[src/rtl/mac_pkg.sv]
// mac_pkg: shared types and width helpers for the MAC feeder slice
package mac_pkg;
  localparam int DATA_WIDTH_DEF = 8;
  typedef enum logic [2:0] {
    CLEAR   = 3'd0,
    ACCUM   = 3'd1,
    WAIT    = 3'd2,
    CAPTURE = 3'd3,
    HOLD    = 3'd4
  } feeder_state_t;
  function automatic int ACC_W(input int dw);
    return 3 * dw;
  endfunction
endpackage

[src/rtl/operand_fifo.sv]
// operand_fifo: synchronous FIFO of operand pairs, registered pointers and count
module operand_fifo #(
  parameter int WIDTH = 16,
  parameter int DEPTH = 4
) (
  input  logic                     clk,
  input  logic                     rst,
  input  logic                     push_i,
  input  logic [WIDTH-1:0]         din_i,
  input  logic                     pop_i,
  output logic [WIDTH-1:0]         dout_o,
  output logic                     full_o,
  output logic                     empty_o,
  output logic [$clog2(DEPTH):0]   count_o
);
  localparam int AW = $clog2(DEPTH);
  localparam int CW = AW + 1;
  logic [WIDTH-1:0] mem_q [DEPTH];
  logic [AW-1:0] wr_q, rd_q;
  logic [CW-1:0] cnt_q;
  logic do_push, do_pop;
  assign full_o  = cnt_q == CW'(DEPTH);
  assign empty_o = cnt_q == '0;
  assign count_o = cnt_q;
  assign dout_o  = mem_q[rd_q];
  assign do_push = push_i && !full_o;
  assign do_pop  = pop_i && !empty_o;
  // DEPTH is a power of two, so pointers wrap naturally
  always_ff @(posedge clk) begin
    if (rst) begin
      wr_q  <= '0;
      rd_q  <= '0;
      cnt_q <= '0;
    end else begin
      if (do_push) wr_q <= wr_q + AW'(1);
      if (do_pop) rd_q <= rd_q + AW'(1);
      cnt_q <= cnt_q + CW'(do_push) - CW'(do_pop);
    end
  end
  always_ff @(posedge clk) if (do_push) mem_q[wr_q] <= din_i;
endmodule

[src/rtl/mac_vec_feeder.sv]
// mac_vec_feeder: buffers operand pairs and sequences one MAC through VEC_LEN-long dot products
module mac_vec_feeder
  import mac_pkg::*;
#(
  parameter int DATA_WIDTH = DATA_WIDTH_DEF,
  parameter int VEC_LEN    = 4,
  parameter int FIFO_DEPTH = 4
) (
  input  logic                            clk,
  input  logic                            rst,
  input  logic                            in_valid,
  output logic                            in_ready,
  input  logic [DATA_WIDTH-1:0]           in_a,
  input  logic [DATA_WIDTH-1:0]           in_b,
  output logic                            mac_en,
  output logic                            mac_clr,
  output logic [DATA_WIDTH-1:0]           mac_a,
  output logic [DATA_WIDTH-1:0]           mac_b,
  input  logic [ACC_W(DATA_WIDTH)-1:0]    mac_cout,
  output logic                            res_valid,
  input  logic                            res_ready,
  output logic [ACC_W(DATA_WIDTH)-1:0]    res_data
);
  localparam int RW = ACC_W(DATA_WIDTH);
  localparam int CW = $clog2(VEC_LEN);
  feeder_state_t state_q, state_d;
  logic [CW-1:0] cnt_q, cnt_d;
  logic mac_en_q, mac_clr_q, res_valid_q, res_valid_d;
  logic [DATA_WIDTH-1:0] mac_a_q, mac_a_d, mac_b_q, mac_b_d;
  logic [RW-1:0] res_data_q, res_data_d;
  logic [2*DATA_WIDTH-1:0] fifo_dout;
  logic fifo_full, fifo_empty, pop, last;
  logic [$clog2(FIFO_DEPTH):0] fifo_level_unused;
  operand_fifo #(.WIDTH(2*DATA_WIDTH), .DEPTH(FIFO_DEPTH)) u_fifo (
    .clk(clk),
    .rst(rst),
    .push_i(in_valid),
    .din_i({in_a, in_b}),
    .pop_i(pop),
    .dout_o(fifo_dout),
    .full_o(fifo_full),
    .empty_o(fifo_empty),
    .count_o(fifo_level_unused)
  );
  assign in_ready = !fifo_full;
  assign pop      = state_q == ACCUM && !fifo_empty;
  assign last     = cnt_q == CW'(VEC_LEN - 1);
  always_comb begin
    state_d = state_q == CLEAR   ? ACCUM :
              state_q == ACCUM   ? (pop && last ? WAIT : ACCUM) :
              state_q == WAIT    ? CAPTURE :
              state_q == CAPTURE ? HOLD :
              state_q == HOLD    ? (res_ready ? CLEAR : HOLD) : CLEAR;
    cnt_d = state_q == CLEAR ? '0 : pop ? cnt_q + CW'(1) : cnt_q;
    {mac_a_d, mac_b_d} = pop ? fifo_dout : {mac_a_q, mac_b_q};
    res_data_d = state_q == CAPTURE ? mac_cout : res_data_q;
    res_valid_d = state_q == CAPTURE || (res_valid_q && !res_ready);
  end
  // mac_en follows the pop by one edge; the MAC folds the pair in on the edge after
  always_ff @(posedge clk) begin
    if (rst) begin
      state_q     <= CLEAR;
      cnt_q       <= '0;
      mac_en_q    <= 1'b0;
      mac_clr_q   <= 1'b0;
      mac_a_q     <= '0;
      mac_b_q     <= '0;
      res_valid_q <= 1'b0;
      res_data_q  <= '0;
    end else begin
      state_q     <= state_d;
      cnt_q       <= cnt_d;
      mac_en_q    <= pop;
      mac_clr_q   <= state_q == CLEAR;
      mac_a_q     <= mac_a_d;
      mac_b_q     <= mac_b_d;
      res_valid_q <= res_valid_d;
      res_data_q  <= res_data_d;
    end
  end
  assign mac_en    = mac_en_q;
  assign mac_clr   = mac_clr_q;
  assign mac_a     = mac_a_q;
  assign mac_b     = mac_b_q;
  assign res_valid = res_valid_q;
  assign res_data  = res_data_q;
endmodule
[config.mk]
export PLATFORM = ihp-sg13g2
export DESIGN_NAME = mac_vec_feeder
export DESIGN_NICKNAME = d
export VERILOG_FILES = /design/src/rtl/mac_pkg.sv /design/src/rtl/operand_fifo.sv /design/src/rtl/mac_vec_feeder.sv
export SDC_FILE = /design/constraint.sdc
export NUM_CORES = 1
export LEC_CHECK = 0
export BUFFER_PORTS_ARGS = -buffer_cell sg13g2_buf_2
export CAP_MARGIN = 20
export CORE_MARGIN = 25
export CORE_UTILIZATION = 56
export CTS_CLUSTER_DIAMETER = 80
export DETAILED_ROUTE_END_ITERATION = 10
export PLACE_DENSITY = 0.88
export SLEW_MARGIN = 20
export SYNTH_ARGS = -nofsm -noshare
export SYNTH_HDL_FRONTEND = slang
export SYNTH_SLANG_ARGS = --single-unit
[constraint.sdc]
create_clock -name clk -period 1.25 [get_ports clk]
set_input_delay 0.25 -clock clk [delete_from_list [all_inputs] [get_ports clk]]
set_output_delay 0.25 -clock clk [all_outputs]
set_load 0.02 [all_outputs]
# [Word-level counts from Yosys, hierarchy flattened]
# Memory sizes are Yosys's and may differ from the RTL's. A register that Yosys moved wholly into a read port is not among the register bits.
# Cells that the tools add are included.
[word_totals] in_bits=44 output_inout_bits=44 mem_count=1 ram_bits=64 register_bits=39
[mem_list] memory="u_fifo.mem_q" words=4 width=16 read_ports=1 rd_clocked_by_memory_dff=1 write_ports=1 line="operand_fifo.sv:18" rtl="logic [WIDTH-1:0] mem_q [DEPTH];"
[classes] n_reduce_logical=12 n_eq_ne=6 n_addsub=5 n_mux=9
[op_table] operator="$mux W3" count=5
[op_table] operator="$add A2 B1 Y2 const B" count=3
[op_table] operator="$eq A3 B2 Y1 const B" count=2
[op_table] operator="$eq A3 B3 Y1 const B" count=2
[op_table] operator="$logic_not A3 Y1" count=2
[op_table] operator="$logic_and A1 B1 Y1" count=5
[op_table] operator="$add A3 B1 Y3" count=1
[op_table] operator="$eq A3 B1 Y1 const B" count=1
[op_table] operator="$logic_not A1 Y1" count=3
[op_table] operator="$mux W1" count=3
[op_table] operator="$sub A3 B1 Y3" count=1
[op_table] operator="$eq A2 B2 Y1 const B" count=1
[op_table] operator="$mux W2" count=1
[op_table] operator="$reduce_or A2 Y1" count=1
[op_table] operator="$logic_or A1 B1 Y1" count=1

# [Logic depth before layout (Yosys ltp)]
# Gate-level depths: netlist (run 1).
[depth] depth_word=7 ltp_mapped=7

# [By module]
# Synthesis (run 1) repeated with hierarchy kept, for this count alone.
[unflattened] cells_unflattened=398 hier_area_um2=10109.8
[modules_own_cells] mod="operand_fifo" cells_each=211 area_each_um2=6023.8 seq_area_each_um2=3576.2 instances=1
[modules_own_cells] mod="mac_vec_feeder" cells_each=187 area_each_um2=4086.0 seq_area_each_um2=2351.5 instances=1

# [Worst setup path before layout (run 1)]
# No wires, ideal clock.
[synth_path] kind="register -> register" startpoint="reg u_fifo.cnt_q[0] (netlist: u_fifo.count_o[0])" endpoint="mem u_fifo.mem_q[3][10]" path_slack_ps=229 setup_ps=122 period_less_slack_ps=1021 stages_incl_launch_ff=8 arrival_time_ps=900 path_cell_list="dfrbpq_1 -> buf_8 -> nor2_2 -> a21oi_2 -> and3_1 -> buf_8 -> buf_8 -> mux2_1"
[synth_between] elab_chain_len=5
[synth_lines] item="from (decl)" line="operand_fifo.sv:20" rtl="logic [CW-1:0] cnt_q;"
[synth_lines] item="from (signal assigned)" line="operand_fifo.sv:37" rtl="cnt_q <= cnt_q + CW'(do_push) - CW'(do_pop);"
[synth_lines] item="$eq A3 B3 Y1" line="operand_fifo.sv:22" rtl="assign full_o = cnt_q == CW'(DEPTH);"
[synth_lines] item="$logic_not A1 Y1" line="operand_fifo.sv:26" rtl="assign do_push = push_i && !full_o;"
[synth_lines] item="$logic_and A1 B1 Y1" line="operand_fifo.sv:26"
[synth_lines] item="$mux W1" line="operand_fifo.sv:40" rtl="always_ff @(posedge clk) if (do_push) mem_q[wr_q] <= din_i;"
[synth_lines] item="$mux W1 (implied by the code)" line="operand_fifo.sv:40"
[synth_lines] item="to (decl)" line="operand_fifo.sv:18"
# Every way passes these cells.

# [Final worst setup path (run 1)]
[layout_path] startpoint="reg u_fifo.cnt_q[0] (netlist: u_fifo.count_o[0])" endpoint="out in_ready"
[layout_between] elab_chain_len=2
[layout_lines] item="$eq A3 B3 Y1" line="operand_fifo.sv:22"
[layout_lines] item="$logic_not A1 Y1" line="mac_vec_feeder.sv:45" rtl="assign in_ready = !fifo_full;"
[layout_lines] item="to (decl)" line="mac_vec_feeder.sv:12" rtl="output logic in_ready,"
# Every way passes these cells.

==> results of run 1 <==
## metrics by stage
stage / area (um^2) / setup WS [ns] / util, % / power [mW] / hold slack (ns)
after floorplan: 10500 / 0.229 / - / 6.94 / 0.272
after global placement: 11200 / 0.0567 / 66.9 / 7.16 / 0.279
after detailed placement: 11200 / 0.0135 / 66.9 / 7.21 / 0.291
after CTS: 12300 / 0.0116 / 73.5 / 10.3 / 0.000617
after global routing: 12600 / -0.0219 / 75.0 / 10.7 / 0.00401
final: 12600 / 0.0884 / 75.0 / 10.3 / 0.0339
## state kept, by name (all words and copies together) (netlist names)
signal          cells
u_fifo.rd_q         2
cnt_q               2
u_fifo.mem_q       64
res_valid           1
u_fifo.count_o      3
mac_b               8
u_fifo.wr_q         2
mac_a               8
mac_clr             1
state_q             3
mac_en              1
res_data           24
## Yosys cell counts
master    number
or3_1          1
a21oi_2        1
nand3_1        3
nand2b_1       4
or2_1          1
buf_4          6
a21o_1         1
buf_2          9
and3_1         2
nor2b_1        3
nor2_1        12
buf_1          8
nor4_1         5
dfrbpq_1     119
o21ai_1        4
mux2_1        65
a22oi_1        1
nand3b_1       1
tiehi          1
buf_8          7
mux4_1        16
buf_16         1
nand2_1       83
inv_1          9
nor3_1         3
a21oi_1       48
xnor2_1        4
nor2_2         2
or4_1          1
## final timing paths
path                     start                 end  slack, ns  cells past startpoint
max          u_fifo.count_o[0]            in_ready       0.09                      3
min                    in_b[5]  u_fifo.mem_q[1][5]       0.03                      2
max reg2reg  u_fifo.count_o[0]  u_fifo.mem_q[0][5]       0.10                      7
min reg2reg       res_data[13]        res_data[13]       0.30                      2
## power breakdown
| part | total [mW] | switching, mW | internal, mW |
|---|---|---|---|
| clock | 3.09 | 1.18 | 1.92 |
| sequential | 6.29 | 0.273 | 6.02 |
| combinational | 0.960 | 0.356 | 0.605 |
## worst max-delay path, delay by kind of cell, from the launching register on
| family | cells | cell delay (ns) |
|---|---|---|
| AND/OR/NAND/NOR | 2 | 0.14 |
| buffers and inverters | 1 | 0.11 |
| flip-flops | 1 | 0.23 |
## final cells by class
type                            count  area (um^2)
Sequential cell                   119         5830
Fill cell                         667         4200
Multi-Input combinational cell    261         3320
Timing Repair Buffer              160         1610
Tie cell                          119          864
Clock buffer                       49          856
Clock inverter                      9         49.0
Inverter                            9         49.0
## cell usage in the layout, fill, tap and decap left out, types with 2 or more instances in the layout
master and count:
nand2_1 83, nor4_1 5, nand2b_1 3, mux4_1 16, dlygate4sd3_1 23, o21ai_1 4, buf_2 95, nor2_1 12
a21oi_1 48, tiehi 119, xnor2_1 4, dfrbpq_2 2, dfrbpq_1 117, and3_1 2, inv_1 18, nand3_1 3
buf_1 34, mux2_1 65, buf_4 40, nor2_2 2, buf_8 17, nor3_1 3, nor2b_1 3
## repair_timing
item                                   CTS  global route
setup endpoints to repair                9            57
gates resized for setup                  0             6
hold buffers                            12            11
setup buffers                            1             5
pin swaps                                1             3
endpoints found under the hold margin   12            11
## logic make-up (layout without fill, tap and decap cells)
kind of cell | after synthesis | in the layout | synth area share (%)
simple gates | 121 | 121 | 9.94
mux | 81 | 81 | 18.6
flops | 119 | 119 | 60.5
xor+xnor | 4 | 4 | 0.602
other cells | 1 | 119 | 0.0753
buf+inv | 40 | 227 | 5.05
compound gates | 55 | 55 | 5.29
## per-layer routing
layer / GRT usage, % / wire (um) / share of wire (%) / vias up
Metal1: - / - / - / 2049
Metal2: 20.7 / 11100 / 56 / 1866
Metal3: 12.1 / 8340 / 42 / 98
Metal4: 0.0403 / 473 / 2.4 / 0
Metal5: 0 / 0 / 0 / -
==> impl_metrics.ini, run 1 <==
[routing]
first_pass_iters = 4
drt-total-wl_um = 19900
drtIter0Drc = 222
post-route-drc-count = 0
vias_per_cell = 5.53
wl_per_cell_um = 27.4
vias = 4013
ant_nets = 0

[cells_and_area]
diodes = 0
fin_cells = 726
area_growth_syn_to_layout_pct = 30.5
fin_nets = 763
drive_above_1_share_pct = 21.8

[outcome]
status = finished with violations
violations = max-fanout violations

[floorplanning]
num_rows = 34
die-width_um = 181
coreArea_um2 = 16800
die_area_um2 = 32800
start_util_pct = 57.4
io_pins = 88
taps = 0
die_y_um = 181

[placement]
hpwl_um = 13900
routabilityCongestion = 0.560
placed_cells = 639
portBuffers = 87

[sta]
slew_viol_final = 0
slew_headroom_pct = 86.8
max_freq_mhz = 861
clock_skew_ns = 0.0107
period_needed_ns = 1.16
setup_viol = 0
hold_viol_final = 0
drv_fanout = 1
worstMarginPinSlew_ns = 0.332
fin_setup_tns_ns = 0
fin_crit_sh_pct = 92.9

[logic_synthesis]
syn-instance-count = 421
ys_ff_latch = 119
synth.avg_cell_area_um2 = 22.9
yosys.area.top_type = dfrbpq_1
synth_area_um2 = 9640
yosysTopAreaCellShare_pct = 60.5
ys_seq_area_share_pct = 60.5
ys_warn_count = 1
synth_area_leaders = dfrbpq_1, mux2_1, mux4_1, nand2_1, a21oi_1
yosys.cell_types.count = 29

[global_route]
grt_use_total_pct = 7.96
gr-total-overflow = 0
grt_max_degree = 17
grt_pass1_vias = 4084
grt_pass1_wl_um = 29500
antenna_found_initial = 0

[clock_network]
clock_latency_ns = 0.43
cts.htree.levels = 5
cts_buffer_depth = 3
clock-sinks = 119
cts-root-buf = buf_4
cts_buffers = 49
cts_tree = built
clk_pin_slew_ns = 0.04

[pwr]
p_per_area_nw_per_um2 = 822
power_leakage_nw = 358
vdd_drop_max_mv = 11.4

[critical_path]
path_class = reg -> out
cp_max_fo = 8
critPathCaptureType = output port
path_cells = nor2_2, nand2_1, buf_2
cp_slowest_cell = dfrbpq_2
cp_data_required_time_ns = 1.00
crit_arrival_ns = 0.91
start_kind = register
critical-path-max-stage-delay_ns = 0.23

[min_path]
min_path_type = in -> reg

[run]
max-cap-violations = 0
Note: power is estimated with default switching activity, not from simulation.
==> run 2, diff against run 1 <==
==> constraint.sdc (replaced) <==
create_clock -name clk -period 1.25 [get_ports clk]
set_input_delay 0.1875 -clock clk [delete_from_list [all_inputs] [get_ports clk]]
set_output_delay 0.1875 -clock clk [all_outputs]
set_load 0.02 [all_outputs]
==> run 2 against run 1 <==
  * The run still ends with max-fanout violations unresolved
  * Core utilization up 1.7 points
  * Clock power hardly changed
  * Count of clock-buffer cells in the layout did not move
  * Routed wire length down 0.69%
  * Power about the same
  * Largest power group unchanged
==> impl_metrics.ini, run 2 (synthesized netlist as in run 1, its figures left out) <==
[critical_path]
timing.rr.end = u_fifo.mem_q[3][6]
path_class = reg -> reg
worstSetupStartpoint = u_fifo.count_o[1]
cp_data_required_time_ns = 1.55
critical-path-max-stage-delay_ns = 0.25
cp_max_fo = 8
start_kind = register
cp_slowest_cell = dfrbpq_1
critPathCaptureType = register
cp-endpoint = u_fifo.mem_q[3][6]
r2r_cells = 5
r2r-start = u_fifo.count_o[1]
ff2ff_setup_slack_ns = 0.07
path_cells = nor2_2, a21oi_2, and3_2, buf_2, mux2_1
crit_arrival_ns = 1.48

[floorplanning]
io_pins = 88
die_y_um = 181
die-width_um = 181
taps = 0
die_area_um2 = 32800
start_util_pct = 57.4
coreArea_um2 = 16800
num_rows = 34

[clock_network]
cts_buffers = 49
cts_buffer_depth = 3
cts_tree = built
clk_pin_slew_ns = 0.04
clock-sinks = 119
cts-root-buf = buf_4
cts.htree.levels = 5
clock_latency_ns = 0.43

[placement]
routabilityCongestion = 0.559
portBuffers = 87
pre_cts_ws_ns = 0.0212
hpwl_um = 14000
placed_cell_area_um2 = 11200

[routing]
ant_nets = 0
vias = 4095
wl_per_cell_um = 26.5
drtIter0Drc = 227
first_pass_iters = 4
post-route-drc-count = 0
drt-total-wl_um = 19800
vias_per_cell = 5.49

[global_route]
antenna_found_initial = 0
grt_pass1_vias = 4308
grt_pass1_wl_um = 30800
gr-total-overflow = 0
grt_max_degree = 17
grt_use_total_pct = 8.19

[cells_and_area]
fin_util_pct = 76.7
drive_above_1_share_pct = 20.5
fin_nets = 783
mostFrequentLayoutCells = dfrbpq_1, tiehi, buf_2
top_register = u_fifo.mem_q
area_growth_syn_to_layout_pct = 33.5
diodes = 0
finalInstanceArea_um2 = 12900
largest_register_ffs = 64
fillerInstances = 614

[outcome]
status = finished with violations
violations = max-fanout violations

[sta]
max_freq_mhz = 847
worstMarginPinSlew_ns = 0.300
clock_skew_ns = 0.00951
hold_viol_final = 0
slew_headroom_pct = 88.0
drv_fanout = 1
period_needed_ns = 1.18
rsz0062_at_grt = false
fin_ws_ns = 0.0692
setup_viol = 0
fin_setup_tns_ns = 0
fin_crit_sh_pct = 94.5
slew_viol_final = 0

[run]
max-cap-violations = 0

[pwr]
p_per_area_nw_per_um2 = 803
power_leakage_nw = 351
vdd_drop_max_mv = 7.29

[min_path]
min_path_type = in -> reg
-- run 2: changes by cell type in the layout (fill, tap and decap cells not counted), sizes merged --
cell / change
buf: +1
dlygate4sd3: +19
-- run 2: through the flow --
| stage | hold WS, ns | power (mW) | instances |
|---|---|---|---|
| global placement | 0.281 | 7.15 | 644 |
| detailed placement | 0.288 | 7.21 | 644 |
| finish | 0.119 | 10.3 | 746 |
| CTS | 0.0831 | 10.3 | 744 |
| global route | 0.0995 | 10.7 | 746 |
| floorplan | 0.272 | 6.94 | 539 |
-- run 2: critical path, delay by kind of cell, from the launching register on --
family,cells,cell delay [ns]
AND/OR/NAND/NOR,2,0.30
flip-flops,1,0.25
multiplexers,1,0.19
buffers and inverters,1,0.17
AO/OA/AOI/OAI,1,0.14
-- run 2: cell type report --
type	instances	area (um^2)	share of cell area, %
clock buffer	49	856	6.65
clock inverter	9	49.0	0.381
inverter	9	49.0	0.381
multi-input combinational	261	3330	25.9
sequential	119	5830	45.3
tie	119	864	6.71
timing repair buffer	180	1890	14.7
-- run 2: report_power, final --
part	total (mW)	switching, mW	internal, mW
Combinational	1.00	0.369	0.634
Sequential	6.26	0.246	6.02
Clock	3.07	1.15	1.92
Total	10.3	1.77	8.57
-- run 2: metal layers --
metal / vias to the layer above / wire [um] / GRT usage, %
Metal1: 2092 / - / -
Metal2: 1890 / 11000 / 21.5
Metal3: 111 / 8070 / 12.1
Metal4: 2 / 644 / 0.201
Metal5: - / 6 / 0
-- run 2: repair_timing --
| item | CTS | global route |
|---|---|---|
| gates resized for setup | 0 | 5 |
| endpoints found under the hold margin | 93 | 0 |
| setup buffers | 0 | 2 |
| hold buffers | 42 | 0 |
| setup endpoints to repair | 0 | 28 |
-- run 2: worst min-delay path by stage --
stage	to	cells past startpoint	slack, ns	from
after CTS	u_fifo.count_o[2]	5	0.08	in_valid
after global routing	u_fifo.count_o[2]	5	0.1	in_valid
final	u_fifo.count_o[2]	5	0.12	in_valid
after global placement	state_q[0]	1	0.28	cnt_q[1]
after detailed placement	res_data[12]	2	0.29	res_data[12]
after floorplan	state_q[0]	1	0.27	cnt_q[1]
==> run 3, diff against run 2 <==
Settings changed: CTS_CLUSTER_SIZE set to 8, SETUP_SLACK_MARGIN set to 0.15.
==> run 3 against run 2 <==
  * The flow still finishes with violations (max-fanout violations)
  * First-iteration DRC count rose by 32%
  * Combinational power rose by 5%
  * Sequential share of layout area fell by 0.85 points
  * Critical path depth rose by 1
  * Core utilization rose by 1.6 points
  * Cell area rose by 2.0%
  * Worst hold slack improved by 0.010 ns
  * Power rose by 0.62%
  * Largest power group unchanged
==> impl_metrics.ini, run 3 (synthesized netlist as in run 1, its figures left out) <==
[routing]
drt-total-wl_um = 20800
ant_nets = 0
wl_per_cell_um = 27.2
first_pass_iters = 4
drtIter0Drc = 299
wl_metal2_um = 11700
vias = 4191
dr_wl_metal4_um = 739
wl_metal3_um = 8430
post-route-drc-count = 0
vias_per_cell = 5.47

[placement]
placed_cell_area_um2 = 11200
placed_cells = 644
routabilityCongestion = 0.559
portBuffers = 87
hpwl_um = 14000

[sta]
hold_viol_final = 0
setup_viol = 0
max_freq_mhz = 887
fin_crit_sh_pct = 90.2
period_needed_ns = 1.13
slew_viol_final = 0
whs_ns = 0.130
fin_setup_tns_ns = 0
clock_skew_ns = 0.00851
slew_headroom_pct = 91.5
rsz0062_at_grt = true
worstMarginPinSlew_ns = 0.212
drv_fanout = 1

[pwr]
swShare_pct = 17.3
power_leakage_nw = 340
p_per_area_nw_per_um2 = 792
clock_power_share_pct = 29.6
power_switching_mw = 1.80
sequentialPowerShare_pct = 60.3
power_frac_comb_pct = 10.1
vdd_drop_max_mv = 6.17
intPower_mw = 8.60

[cells_and_area]
mostFrequentLayoutCells = tiehi, dfrbpq_1, buf_2
fin_util_pct = 78.3
finalInstanceArea_um2 = 13100
fin_nets = 803
area_growth_syn_to_layout_pct = 36.3
layout_commonest_cell = tiehi
drive_above_1_share_pct = 22.2
diodes = 0
fin_cells = 766
largest_register_ffs = 64
top_register = u_fifo.mem_q

[critical_path]
path_class = reg -> reg
start_kind = register
critPathTopFamily = buffers and inverters
worstSetupStartpoint = u_fifo.count_o[1]
path_cells = nor2_2, a21oi_2, nand3_1, buf_4, buf_1, mux2_1
critical-path-max-stage-delay_ns = 0.21
cp_slowest_cell = dfrbpq_2
r2r-start = u_fifo.count_o[1]
crit_arrival_ns = 1.43
path_buf_inv = 2
cp_data_required_time_ns = 1.56
cp_max_fo = 8
critPathCaptureType = register

[floorplanning]
die-width_um = 181
start_util_pct = 57.4
taps = 0
coreArea_um2 = 16800
die_area_um2 = 32800
io_pins = 88
die_y_um = 181
num_rows = 34

[clock_network]
cts_tree = built
cts_buffers = 49
cts.htree.levels = 5
clk_pin_slew_ns = 0.04
clock_latency_ns = 0.42
cts-root-buf = buf_4
clock-sinks = 119
cts_buffer_depth = 3

[global_route]
gr-total-overflow = 0
grt_pass1_wl_um = 31500
grt_use_total_pct = 8.39
antenna_found_initial = 0
grt_max_degree = 17
grt_pass1_vias = 4382

[run]
max-cap-violations = 0

[outcome]
violations = max-fanout violations
status = finished with violations

[min_path]
min_path_type = in -> reg
min_from = in_valid
==> run 3: worst min-delay path: stages <==
cell	delay, ns
buf_2	0.08
nand2_1	0.04
a21oi_1	0.08
nor2_1	0.08
nor4_1	0.06
==> run 3: worst paths after layout <==
path / cells after the start / end / slack [ns]
setup / recovery: 6 / u_fifo.mem_q[1][4] / 0.12
hold / removal: 5 / u_fifo.count_o[2] / 0.13
setup reg to reg: 6 / u_fifo.mem_q[1][4] / 0.12
hold reg to reg: 2 / mac_b[0] / 0.30
==> run 3: area by class of cell <==
cell class              instances  area (um^2)
inverters                       9         49.0
tie cells                     119          864
repair buffers                200         2110
multi-input cells             261         3370
clock inverters                 9         49.0
fillers                       592         3650
flip-flops and latches        119         5840
clock buffers                  49          856
==> run 3: metal layers <==
metal   vias to the layer above  share of wire [%]  global-route usage [%]
Metal4                        0                3.5                   0.309
Metal5                        -                  0                       0
Metal1                     2129                  -                       -
Metal3                      103                 40                    12.3
Metal2                     1959                 56                    22.2
==> run 3: stage by stage <==
stage          setup slack, ns  power (mW)
5_1_grt                  0.104        10.8
3_5_place_dp            0.0212        7.21
3_3_place_gp            0.0957        7.15
2_1_floorplan            0.229        6.94
4_1_cts                  0.152        10.4
6_report                 0.122        10.4
==> run 3: power groups by stage <==
stage          combinational, mW  clock (mW)  sequential, mW
2_1_floorplan              0.710           0            6.23
3_3_place_gp               0.863           0            6.28
3_5_place_dp               0.893           0            6.32
4_1_cts                     1.00        3.09            6.27
5_1_grt                     1.14        3.33            6.32
6_report                    1.05        3.08            6.27
==> run 3: what timing repair did <==
item                                    in CTS  in global routing
hold buffers                                42                  0
setup buffers                               10                 12
endpoints found under the hold margin       93                  0
pin swaps                                    4                  6
endpoints found under the setup margin      67                 91
gates resized for setup                      9                 18
